<file path="src/rtl/arb_pkg.sv">
// Shared constants and types for the round-robin request arbiter.
// Latency: none (declarations only).
// Backpressure: n/a.
package arb_pkg;

    localparam int N_REQ   = 8;
    localparam int IDX_W   = 3;
    localparam int STATS_W = 16;

    typedef enum logic {
        IDLE  = 1'b0,
        GRANT = 1'b1
    } state_e;

endpackage

</file>
<file path="src/rtl/rr_pick.sv">
// Masked priority select: first set req bit at or above ptr, wrapping 7 -> 0.
// Latency: combinational.
// Backpressure: none; the caller decides when the pick is loaded.
module rr_pick
    import arb_pkg::*;
(
    input  logic [N_REQ-1:0] req,
    input  logic [IDX_W-1:0] ptr,
    output logic [N_REQ-1:0] pick,
    output logic             any
);

    logic [IDX_W-1:0] idx;
    logic             found;

    // Walk the requesters starting at ptr; the 3-bit index wraps naturally.
    always_comb begin
        pick  = '0;
        found = 1'b0;
        idx   = '0;
        for (int i = 0; i < N_REQ; i++) begin
            idx = ptr + IDX_W'(i);
            if (!found && req[idx]) begin
                pick[idx] = 1'b1;
                found     = 1'b1;
            end
        end
    end

    // Any request at all, regardless of pointer position.
    always_comb begin
        any = |req;
    end

endmodule

</file>
<file path="src/rtl/rr_req_arbiter.sv">
// Round-robin arbiter over 8 level requests with a registered one-hot grant (RR_ARB_STATS_EN adds grant_count).
// Latency: grant_valid rises one cycle after a request; back-to-back grants every cycle on handshake.
// Backpressure: grant is held stable while grant_valid=1 and grant_ready=0; ptr advances only on handshake.
module rr_req_arbiter #(
    parameter int N_REQ = arb_pkg::N_REQ
) (
    input  logic             clk,
    input  logic             rst_n,
    input  logic [N_REQ-1:0] req,
    output logic [N_REQ-1:0] grant,
    output logic             grant_valid,
    input  logic             grant_ready
`ifdef RR_ARB_STATS_EN
    ,
    output logic [arb_pkg::STATS_W-1:0] grant_count
`endif
);

    import arb_pkg::*;

    // One-hot to index for the pointer update; kept here so ptr does not
    // depend on the downstream encoder.
    function automatic logic [IDX_W-1:0] oh_to_idx(input logic [N_REQ-1:0] oh);
        logic [IDX_W-1:0] idx;
        idx = '0;
        for (int i = 0; i < N_REQ; i++) begin
            if (oh[i]) idx = idx | IDX_W'(i);
        end
        return idx;
    endfunction

    state_e           state_q, state_d;
    logic [N_REQ-1:0] grant_q, grant_d;
    logic [IDX_W-1:0] ptr_q, ptr_d;
    logic             rst_sync_q;

    logic             hs;
    logic [IDX_W-1:0] next_ptr;
    logic [IDX_W-1:0] pick_ptr;
    logic [N_REQ-1:0] pick;
    logic             pick_any;

    // Reset release is taken one clock later so deassertion is synchronous;
    // assertion still clears everything asynchronously through rst_n.
    always_ff @(posedge clk or negedge rst_n) begin
        if (!rst_n) rst_sync_q <= 1'b0;
        else        rst_sync_q <= 1'b1;
    end

    // Handshake and the pointer the selector should use this cycle: on a
    // handshake the freshly advanced pointer, so the next grant is same-cycle.
    always_comb begin
        hs       = (state_q == GRANT) && grant_ready;
        next_ptr = oh_to_idx(grant_q) + IDX_W'(1);
        pick_ptr = hs ? next_ptr : ptr_q;
    end

    rr_pick u_pick (
        .req  (req),
        .ptr  (pick_ptr),
        .pick (pick),
        .any  (pick_any)
    );

    // State register: grant and ptr live with the FSM state.
    always_ff @(posedge clk or negedge rst_n) begin
        if (!rst_n) begin
            state_q <= IDLE;
            grant_q <= '0;
            ptr_q   <= '0;
        end else if (!rst_sync_q) begin
            state_q <= IDLE;
            grant_q <= '0;
            ptr_q   <= '0;
        end else begin
            state_q <= state_d;
            grant_q <= grant_d;
            ptr_q   <= ptr_d;
        end
    end

    // Next-state: load on request from IDLE; in GRANT hold until handshake,
    // then reload from the same-cycle req or fall back to IDLE.
    always_comb begin
        state_d = state_q;
        grant_d = grant_q;
        ptr_d   = ptr_q;
        case (state_q)
            IDLE: begin
                if (pick_any) begin
                    state_d = GRANT;
                    grant_d = pick;
                end
            end
            GRANT: begin
                if (hs) begin
                    ptr_d = next_ptr;
                    if (pick_any) begin
                        grant_d = pick;
                    end else begin
                        state_d = IDLE;
                        grant_d = '0;
                    end
                end
            end
            default: begin
                state_d = IDLE;
                grant_d = '0;
            end
        endcase
    end

    // Outputs: grant is zero whenever the FSM is idle, so it is driven directly.
    always_comb begin
        grant       = grant_q;
        grant_valid = (state_q == GRANT);
    end

`ifdef RR_ARB_STATS_EN
    logic [STATS_W-1:0] cnt_q;

    // Saturating handshake counter, reset alongside the FSM.
    always_ff @(posedge clk or negedge rst_n) begin
        if (!rst_n) begin
            cnt_q <= '0;
        end else if (!rst_sync_q) begin
            cnt_q <= '0;
        end else if (hs && (cnt_q != {STATS_W{1'b1}})) begin
            cnt_q <= cnt_q + STATS_W'(1);
        end
    end

    assign grant_count = cnt_q;
`endif

endmodule

</file>
<file path="config.mk">
export PLATFORM = asap7
export DESIGN_NAME = rr_req_arbiter
export DESIGN_NICKNAME = d
export VERILOG_FILES = /design/src/rtl/arb_pkg.sv /design/src/rtl/rr_pick.sv /design/src/rtl/rr_req_arbiter.sv
export SDC_FILE = /design/constraint.sdc
export NUM_CORES = 1
export LEC_CHECK = 0
export BUFFER_PORTS_ARGS = -buffer_cell BUFx2_ASAP7_75t_R
export CAP_MARGIN = 5
export CELL_PAD_IN_SITES_DETAIL_PLACEMENT = 0
export CELL_PAD_IN_SITES_GLOBAL_PLACEMENT = 1
export CORE_MARGIN = 1
export CORE_UTILIZATION = 30
export CORNER = BC
export DETAILED_ROUTE_END_ITERATION = 12
export GPL_TIMING_DRIVEN = 0
export PLACE_DENSITY = 0.56
export SLEW_MARGIN = 0
export SYNTH_ARGS = -nofsm -noshare
export SYNTH_HDL_FRONTEND = slang
export SYNTH_SLANG_ARGS = --single-unit
</file>
<file path="constraint.sdc">
# times in ps, capacitances in fF
create_clock -name clk -period 290 [get_ports clk]
set_input_delay 29 -clock clk [delete_from_list [all_inputs] [get_ports clk]]
set_output_delay 29 -clock clk [all_outputs]
set_load 1 [all_outputs]
</file>
==> impl_metrics.env, run 1 <==
export IMPL_status="finished, violations left"
export IMPL_failed_checks="setup timing"
export IMPL_cp_max_fo=10
export IMPL_yosys_warnings=1
export IMPL_arrival_ps=350
export IMPL_p_leak_nw=21.8
export IMPL_crit_path_max_incr_delay_ps=58
export IMPL_dr_total_vias=2568
export IMPL_cp_num_cells=12
export IMPL_overflow=0
export IMPL_hold_path_class="in2async"
export IMPL_async_flop_share_pct=100
export IMPL_numClockSinks=13
export IMPL_fillers=472
export IMPL_firstDrtPassIters=4
export IMPL_fmax_ghz=3.02
export IMPL_dieArea_um2=137
export IMPL_start_kind="flop"
export IMPL_cap_violations=0
export IMPL_period_share_pct=114
export IMPL_cts_tree="done"
export IMPL_critPathSlowestCell="DFFASRHQNx1"
export IMPL_port_buffers=19
export IMPL_root_buffer="BUFx2"
export IMPL_reg2reg_from="grant[2]"
export IMPL_cp_end_kind="flop"
export IMPL_grt_max_degree=14
export IMPL_final_cell_area_um2=35.1
export IMPL_power_density_nw_per_um2=15400
export IMPL_syn_inst=233
export IMPL_worst_ir_drop_vdd_mv=3.54
export IMPL_drtIter0Drc=92
export IMPL_core_area_um2=91.3
export IMPL_synth_cell_area_um2=28.4
export IMPL_critPathKind="reg2reg"
export IMPL_place_area_um2=32.5
export IMPL_ios=20
export IMPL_start_util_pct=31.0
export IMPL_routedWlPerCell_um=2.08
export IMPL_post_route_min_period_ps=331
export IMPL_setup_viol=8
export IMPL_synth_commonest_cells="OA21x2 (33), AND3x1 (21), AND2x2 (18)"
export IMPL_grt_pass1_wl_um=1180
export IMPL_die_h_um=11.7
export IMPL_die_w_um=11.7
export IMPL_fin_cells=363
export IMPL_worst_slack_ps=-40.7
export IMPL_clk_latency_ps=31
export IMPL_place_inst=335
export IMPL_dp_hpwl_um=571
export IMPL_synth_seq_cells=13
export IMPL_reg2reg_depth=12
export IMPL_crit_start="grant[2]"
export IMPL_yosysMostFrequentCell="OA21x2"
export IMPL_ys_types=35
export IMPL_critPathBufInv=2
export IMPL_synthTopCellsByArea="DFFASRHQNx1 (17%), OA21x2 (12%), AND3x1 (6.5%)"
export IMPL_cts_htree_levels=1
export IMPL_routabilityCongestion=0.592
export IMPL_seq_area_frac_synth_pct=17.4
export IMPL_cp_required_ps=309
export IMPL_ant_nets=0
export IMPL_cts_buffers=3
export IMPL_skew_ps=2.21
export IMPL_layout_drive_gt1_share_pct=48.8
export IMPL_critical_path_cell_chain="AND4x1 > OA21x2 > OA31x2 > BUFx6f > XNOR2x2 > OA21x2 > NOR2x2 > AND5x2 > BUFx6f > AND4x1 > OA211x2 > OA31x2"
export IMPL_drc=0
export IMPL_grt_setup_unrepaired="true"
export IMPL_viasPerCell=7.07
export IMPL_area_delta_synth_final_pct=23.9
export IMPL_cpLargestDelayFamily="simple AND/OR/NAND/NOR gates"
export IMPL_synth_top_area_cell="DFFASRHQNx1"
export IMPL_avgSynthCellArea_um2=0.122
export IMPL_grt_pass1_vias=2327
export IMPL_gr_usage_all_layers_pct=6.73
export IMPL_postRouteWirelength_um=754
export IMPL_clockBufferDepth=2
export IMPL_slew_headroom_pct=80.7
export IMPL_core_rowCount=35
export IMPL_nets=305
export IMPL_synth_top_area_share_pct=17.4
export IMPL_hold_viol=0
export IMPL_clk_pin_slew_ps=18
export IMPL_slew_violations=0
export IMPL_synthFlopType="DFFASRHQNx1"
export IMPL_tightest_slew_ps=61.9
export IMPL_antenna_diode_count=0
[timing repair]
item                                   CTS  global route
setup buffers                           20             2
endpoints found under the hold margin    1             0
resized for setup                        5             3
setup endpoints to repair                8             8
hold buffers                             1             0
gates cloned                             1             0
pin swaps                               12             6
[path summary, 6_finish.rpt]
check	end	slack (ps)
max	grant[7]	-41
min	ptr_q[2]	10
max reg2reg	grant[7]	-41
min reg2reg	grant[0]	52
max in group asynchronous	grant[1]	268
min in group clk	grant_valid	48
[state kept, by name, summed over array words and instances (netlist names)]
signal and count:
grant 8, ptr_q 3, grant_valid 1, rst_sync_q 1
[power by group]
part	switching, mW	internal [mW]	leakage (nW)
registers	0.00966	0.0584	1.39
clock network	0.0223	0.0184	0.174
logic	0.219	0.212	20.2
[per-stage QoR]
step | setup TNS, ps | util [%] | worst slack (ps) | power [mW] | hold WS (ps)
after floorplan | -236 | - | -33.1 | 0.407 | 12.1
after global placement | -423 | 35.5 | -56.0 | 0.462 | 33.1
after detailed placement | -405 | 35.5 | -54.2 | 0.458 | 32.7
after CTS | -316 | 38.2 | -42.1 | 0.532 | 11.4
after global routing | -356 | 38.5 | -48.9 | 0.562 | 9.57
final | -288 | 38.5 | -40.7 | 0.540 | 10.3
[area by class of cell]
type	count	area (um^2)	share of cell area [%]
Multi-Input combinational cell	196	22.0	62.6
Sequential cell	13	4.93	14.0
Timing Repair Buffer	43	3.51	10.0
Tap cell	70	2.04	5.81
Buffer	13	1.31	3.73
Tie cell	14	0.612	1.74
Inverter	10	0.452	1.29
Clock buffer	4	0.292	0.830
[cell usage in the layout (no fill, tap or decap), drive strengths merged]
master     instances
OR3                3
AO22               2
OR4                3
OR5                1
AO221             12
NOR3               1
AND3              22
AND2              18
OA211              3
XNOR2              5
OAI21              4
AO32               9
AO31               1
OA31               8
TIEHI             14
NOR2              15
NAND3              1
OA21              33
AND5               3
AO222              2
OR2                6
BUF               60
INV               10
DFFASRHQN         13
NAND2              6
AND4               8
AOI21             15
AO21              15
[logic make-up after synthesis]
family / Yosys count / synth area share (%)
XOR/XNOR: 5 / 2.93
AO/OA/AOI/OAI: 104 / 44.6
AND/OR/NAND/NOR: 87 / 29.0
other: 1 / 0.154
buffers and inverters: 23 / 5.91
flip-flops: 13 / 17.4
[worst register-to-register path, stage by stage, from the launching register on]
cell,delay (ps)
DFFASRHQNx1,58
AND4x1,38
OA21x2,21
OA31x2,20
BUFx6f,16
XNOR2x2,29
OA21x2,16
NOR2x2,11
AND5x2,33
BUFx6f,16
AND4x1,23
OA211x2,21
OA31x2,19
[metal layers]
metal	track usage [%]	vias up	wire length, um
M3	14.2	128	383
M2	15.6	1427	305
M6	0	0	0
M7	0	-	0
M5	1.34	0	11
M4	1.29	10	53
M1	-	1003	-
(Power assumes the default switching activity.)
==> inputs of run 2 (changes only) <==
--- a/config.mk
+++ b/config.mk
@@ -5,6 +5,7 @@
 export SDC_FILE = /design/constraint.sdc
 export NUM_CORES = 1
 export LEC_CHECK = 0
+export ABC_AREA = 1
 export BUFFER_PORTS_ARGS = -buffer_cell BUFx2_ASAP7_75t_R
 export CAP_MARGIN = 5
 export CELL_PAD_IN_SITES_DETAIL_PLACEMENT = 0
@@ -15,6 +16,7 @@
 export DETAILED_ROUTE_END_ITERATION = 12
 export GPL_TIMING_DRIVEN = 0
 export PLACE_DENSITY = 0.56
+export REMOVE_ABC_BUFFERS = 1
 export SLEW_MARGIN = 0
 export SYNTH_ARGS = -nofsm -noshare
 export SYNTH_HDL_FRONTEND = slang
==> run 2 against run 1 <==
  * The flow still finishes with violations (setup timing)
  * Area after synthesis is 37% higher
  * Largest power group unchanged
  * First-iteration DRC count is 73% lower
  * Total power is 130% higher
  * Count of clock-buffer cells in the layout stayed put
  * Non-clock buffer count is 27 higher
  * Flip-flop and latch count stayed put
  * Hold slack worse by 5.1 ps
  * Combinational power grew to 2.6 times the previous value
==> impl_metrics.env, run 2 <==
export IMPL_status="finished, violations left"
export IMPL_critPathKind="reg2reg"
export IMPL_mostFrequentLayoutCells="NAND2x1 (57), NOR2x1 (46), BUFx3 (42), INVx1 (38)"
export IMPL_slew_violations=0
export IMPL_skew_ps=1.69
export IMPL_synth_top_area_cell="NOR3x1"
export IMPL_dr_total_vias=2900
export IMPL_overflow=0
export IMPL_fmax_ghz=2.86
export IMPL_core_area_um2=125
export IMPL_setup_viol=8
export IMPL_grt_pass1_vias=2786
export IMPL_pre_cts_ws_ps=-190
export IMPL_clk_pin_slew_ps=13
export IMPL_viasPerCell=5.80
export IMPL_yosysMostFrequentCell="NAND2x1"
export IMPL_synth_cell_area_um2=38.8
export IMPL_cap_violations=0
export IMPL_ios=20
export IMPL_synth_top_area_share_pct=16.6
export IMPL_rrSetupSlack_ps=-60
export IMPL_reg2reg_depth=21
export IMPL_die_h_um=13.4
export IMPL_nets=430
export IMPL_synth_seq_cells=13
export IMPL_worst_slack_ps=-59.7
export IMPL_finalSetupTns_ps=-460
export IMPL_place_inst=432
export IMPL_core_rowCount=41
export IMPL_layout_drive_gt1_share_pct=32.5
export IMPL_hold_viol=0
export IMPL_postRouteWirelength_um=826
export IMPL_firstDrtPassIters=3
export IMPL_routabilityCongestion=0.543
export IMPL_routedWlPerCell_um=1.65
export IMPL_synth_commonest_cells="NAND2x1 (60), NOR2x1 (47), INVx1 (42)"
export IMPL_final_common_cell="NAND2x1"
export IMPL_tightest_slew_ps=63.4
export IMPL_antenna_diode_count=0
export IMPL_grt_pass1_wl_um=1390
export IMPL_drc=0
export IMPL_slew_headroom_pct=80.2
export IMPL_ant_nets=0
export IMPL_async_flop_share_pct=100
export IMPL_wl_m3_um=418
export IMPL_port_buffers=19
export IMPL_period_share_pct=121
export IMPL_largest_reg_flops=8
export IMPL_cts_tree="done"
export IMPL_root_buffer="BUFx4"
export IMPL_reg2reg_from="grant[7]"
export IMPL_final_cell_area_um2=49.5
export IMPL_failed_checks="setup timing"
export IMPL_finalPower_mw=1.22
export IMPL_place_area_um2=41.5
export IMPL_dp_hpwl_um=620
export IMPL_p_leak_nw=30.2
export IMPL_worst_r2r_endpoint="grant[7]"
export IMPL_arrival_ps=373
export IMPL_m4_length_um=20
export IMPL_gr_usage_all_layers_pct=5.92
export IMPL_yosys_warnings=1
export IMPL_ys_types=33
export IMPL_cts_htree_levels=1
export IMPL_dieArea_um2=179
export IMPL_crit_end="grant[7]"
export IMPL_fin_util_pct=39.6
export IMPL_cp_end_kind="flop"
export IMPL_area_delta_synth_final_pct=27.7
export IMPL_numClockSinks=13
export IMPL_worst_ir_drop_vdd_mv=9.86
export IMPL_clk_latency_ps=37
export IMPL_avgSynthCellArea_um2=0.117
export IMPL_cts_buffers=3
export IMPL_start_kind="flop"
export IMPL_seq_area_frac_synth_pct=12.7
export IMPL_hold_path_class="in2async"
export IMPL_start_util_pct=31.0
export IMPL_clockBufferDepth=2
export IMPL_fin_cells=500
export IMPL_syn_inst=330
export IMPL_grt_max_degree=14
export IMPL_synthTopCellsByArea="NOR3x1 (17%), NAND2x1 (14%), DFFASRHQNx1 (13%)"
export IMPL_cp_required_ps=313
export IMPL_grt_setup_unrepaired="true"
export IMPL_cp_max_fo=5
export IMPL_holdWs_ps=5.19
export IMPL_crit_start="grant[7]"
export IMPL_synthFlopType="DFFASRHQNx1"
export IMPL_post_route_min_period_ps=350
export IMPL_power_density_nw_per_um2=24700
export IMPL_fillers=668
export IMPL_wl_m2_um=372
export IMPL_drtIter0Drc=25
export IMPL_die_w_um=13.4
[run 2: changes by cell type in the layout (fill, tap and decap cells not counted), moves of 19 or more]
cell and delta:
BUFx3 +19, OA21x2 -29, OAI21x1 +32, NOR3x1 +35, NOR2x1 +32, INVx1 +29
NAND2x1 +51
[run 2: kinds of logic (layout without fill, tap and decap cells)]
| group | Yosys count | after routing | share of synthesized area [%] |
|---|---|---|---|
| compound gates | 63 | 63 | 18.5 |
| xor+xnor | 4 | 4 | 1.66 |
| buf+inv | 60 | 135 | 9.97 |
| flops | 13 | 13 | 12.7 |
| other cells | 1 | 14 | 0.113 |
| simple gates | 189 | 189 | 57.0 |
[run 2: worst min path at each step]
stage | from | to | slack, ps | cells after the start
global route | rst_n | ptr_q[0] | 6 | 2
global placement | rst_n | ptr_q[0] | 33 | 1
finish | rst_n | ptr_q[2] | 5 | 2
floorplan | rst_n | grant[0] | 12 | 0
detailed placement | rst_n | ptr_q[0] | 33 | 1
CTS | rst_n | ptr_q[0] | 7 | 2
[run 2: critical path, cell delays in order, from the launching register on]
cell	delay (ps)
DFFASRHQNx1	56
NAND2x2	19
NOR2x2	15
OAI21x1	21
BUFx3	20
BUFx6f	13
NAND2x2	6
OAI21x1	8
NOR2x1	13
OAI21x1	17
INVx2	9
NOR2x1	12
BUFx3	15
OAI21x1	10
BUFx6f	16
OAI21x1	10
NOR2x1	12
NAND2x1	12
NOR2x1	9
NAND2x1	14
NOR3x1	12
OAI21x1	11
[run 2: cell type report]
class	count	area [um^2]	share of cell area, %
clock buffer	4	0.379	0.766
timing repair buffer	83	8.16	16.5
tap	82	2.39	4.83
inverter	48	2.33	4.71
tie	14	0.612	1.24
multi-input combinational	256	30.7	62.0
sequential	13	4.93	9.96
[run 2: timing repair]
item,in CTS,in global routing
setup buffers,48,15
hold buffers,1,0
hold endpoints to repair,13,0
setup endpoints to repair,8,8
resized for setup,23,5
pin swaps,31,16
[run 2: layer usage]
layer  vias up  track usage, %  share of wire, %
M1        1217               -                 -
M2        1606            15.0                45
M3          64            12.0                51
M4          13           0.559               2.4
M5           0            1.04               1.8
M6           0               0                 0
M7           -               0                 0
[run 2: report_power, final]
part | total [mW] | internal (mW) | switching (mW)
registers | 0.0749 | 0.0645 | 0.0104
clock network | 0.0509 | 0.0291 | 0.0218
logic | 1.10 | 0.408 | 0.691
total | 1.22 | 0.502 | 0.723
==> inputs of run 3 (changes only) <==
--- a/config.mk
+++ b/config.mk
@@ -13,6 +13,7 @@
 export CORE_MARGIN = 1
 export CORE_UTILIZATION = 30
 export CORNER = BC
+export CTS_BUF_LIST = BUFx16f_ASAP7_75t_R
 export DETAILED_ROUTE_END_ITERATION = 12
 export GPL_TIMING_DRIVEN = 0
 export PLACE_DENSITY = 0.56
==> run 3 against run 2 <==
  * The flow still finishes with violations (setup timing)
  * Maximum frequency about the same
  * Clock power up 150%
  * Total power up 11%
  * Clock skew down 0.46 ps
  * Register-to-register slack about the same
  * Combinational power up 5%
==> impl_metrics.env, run 3 (synthesis gave the netlist of run 2 again) <==
export IMPL_status="finished, violations left"
export IMPL_failed_checks="setup timing"
export IMPL_firstDrtPassIters=3
export IMPL_grt_pass1_wl_um=1380
export IMPL_nets=419
export IMPL_die_w_um=13.4
export IMPL_cp_max_fo=6
export IMPL_fmax_ghz=2.86
export IMPL_tightest_slew_ps=72.8
export IMPL_root_buffer="BUFx16f"
export IMPL_antenna_diode_count=0
export IMPL_dr_total_vias=2862
export IMPL_worst_slack_ps=-59.8
export IMPL_postRouteWirelength_um=829
export IMPL_grt_setup_unrepaired="true"
export IMPL_fillers=681
export IMPL_dp_hpwl_um=620
export IMPL_drtIter0Drc=41
export IMPL_gr_usage_all_layers_pct=5.92
export IMPL_power_density_nw_per_um2=26700
export IMPL_period_share_pct=121
export IMPL_skew_ps=1.23
export IMPL_critPathKind="reg2reg"
export IMPL_area_delta_synth_final_pct=31.6
export IMPL_grt_pass1_vias=2752
export IMPL_cts_tree="done"
export IMPL_clk_pin_slew_ps=7
export IMPL_clockBufferDepth=2
export IMPL_layout_drive_gt1_share_pct=34.9
export IMPL_core_area_um2=125
export IMPL_slew_violations=0
export IMPL_cp_end_kind="flop"
export IMPL_mostFrequentLayoutCells="NAND2x1 (57), NOR2x1 (45), OAI21x1 (36), BUFx3 (35), INVx1 (34)"
export IMPL_worst_ir_drop_vdd_mv=15.3
export IMPL_numClockSinks=13
export IMPL_hold_path_class="in2async"
export IMPL_largest_reg_flops=8
export IMPL_fin_util_pct=40.8
export IMPL_grt_max_degree=14
export IMPL_drc=0
export IMPL_viasPerCell=5.85
export IMPL_cts_buffers=3
export IMPL_start_kind="flop"
export IMPL_ant_nets=0
export IMPL_finalSetupTns_ps=-470
export IMPL_rrSetupSlack_ps=-60
export IMPL_cts_htree_levels=1
export IMPL_core_rowCount=41
export IMPL_hold_viol=0
export IMPL_hold_buffers=0
export IMPL_start_util_pct=31.0
export IMPL_clk_latency_ps=28
export IMPL_routabilityCongestion=0.543
export IMPL_place_inst=432
export IMPL_dieArea_um2=179
export IMPL_setup_viol=8
export IMPL_routedWlPerCell_um=1.70
export IMPL_ios=20
export IMPL_arrival_ps=363
export IMPL_reg2reg_depth=20
export IMPL_cap_violations=0
export IMPL_p_leak_nw=30.6
export IMPL_overflow=0
export IMPL_holdWs_ps=3.87
export IMPL_fin_cells=489
export IMPL_final_common_cell="NAND2x1"
export IMPL_worst_r2r_endpoint="grant[2]"
export IMPL_cp_required_ps=303
export IMPL_reg2reg_from="grant[7]"
export IMPL_post_route_min_period_ps=350
export IMPL_slew_headroom_pct=77.3
export IMPL_port_buffers=19
export IMPL_die_h_um=13.4
run 3: cell count changes in the layout (fill, tap and decap cells not counted), moves of 2 or more:
cell and delta:
NOR3x1 -12, NOR3x2 +12, BUFx3 -7, BUFx6f -4
INVx1 -4, INVx2 +4, BUFx16f +3, BUFx4 -3
BUFx12f +2, BUFx2 -2
run 3: worst max path at each step:
stage | startpoint | to | slack, ps | cells past startpoint
after floorplan | grant[7] | grant[1] | -145 | 14
after global placement | grant[7] | grant[2] | -188 | 14
after detailed placement | grant[7] | grant[2] | -190 | 14
after CTS | grant[7] | grant[2] | -62 | 17
after global routing | grant[7] | grant[2] | -76 | 20
final | grant[7] | grant[2] | -60 | 20
run 3: per-layer routing:
metal | up-vias | routed length, um | global-route usage (%)
M6 | 0 | 0 | 0
M3 | 72 | 420 | 11.9
M5 | 0 | 17 | 1.25
M1 | 1183 | - | -
M4 | 16 | 24 | 0.559
M7 | - | 0 | 0
M2 | 1591 | 367 | 14.9
run 3: critical path: stages, from the launching register on:
cell,delay (ps)
DFFASRHQNx1,54
NAND2x1,25
NOR2x2,16
NAND2x2,12
INVx2,6
OAI21x1,17
BUFx3,19
NAND2x2,10
BUFx6f,17
AOI21x1,10
NOR2x1,13
NOR2x1,11
OAI21x1,18
BUFx6f,24
NOR3x1,11
NOR2x1,10
NAND2x1,11
NOR2x1,11
NAND2x1,12
NOR3x1,12
OAI21x1,10
run 3: cell type report:
class / instances / area, um^2 / share of cell area (%)
well taps: 82 / 2.39 / 4.69
clock inverters: 1 / 0.0437 / 0.0858
repair buffers: 72 / 7.30 / 14.3
multi-input cells: 256 / 32.3 / 63.4
inverters: 48 / 2.42 / 4.75
flip-flops and latches: 13 / 4.93 / 9.67
clock buffers: 3 / 0.962 / 1.89
tie cells: 14 / 0.612 / 1.20
run 3: stage by stage:
step           area [um^2]  power [mW]  worst slack, ps
4_1_cts               48.1        1.25            -61.6
3_5_place_dp          41.5       0.906             -190
2_1_floorplan         37.7       0.810             -145
6_report              51.0        1.36            -59.8
5_1_grt               51.0        1.42            -76.3
3_3_place_gp          41.5       0.905             -188
run 3: repair_timing:
| item | CTS | global route |
|---|---|---|
| endpoints found under the setup margin | 8 | 8 |
| resized for setup | 26 | 19 |
| pin swaps | 39 | 34 |
| setup buffers | 37 | 16 |
run 3: report_power, final:
| part | leakage [nW] | switching [mW] | internal (mW) |
|---|---|---|---|
| Combinational | 28.2 | 0.745 | 0.417 |
| Clock | 0.995 | 0.0306 | 0.0949 |
| Sequential | 1.36 | 0.0104 | 0.0650 |
| Total | 30.6 | 0.786 | 0.577 |
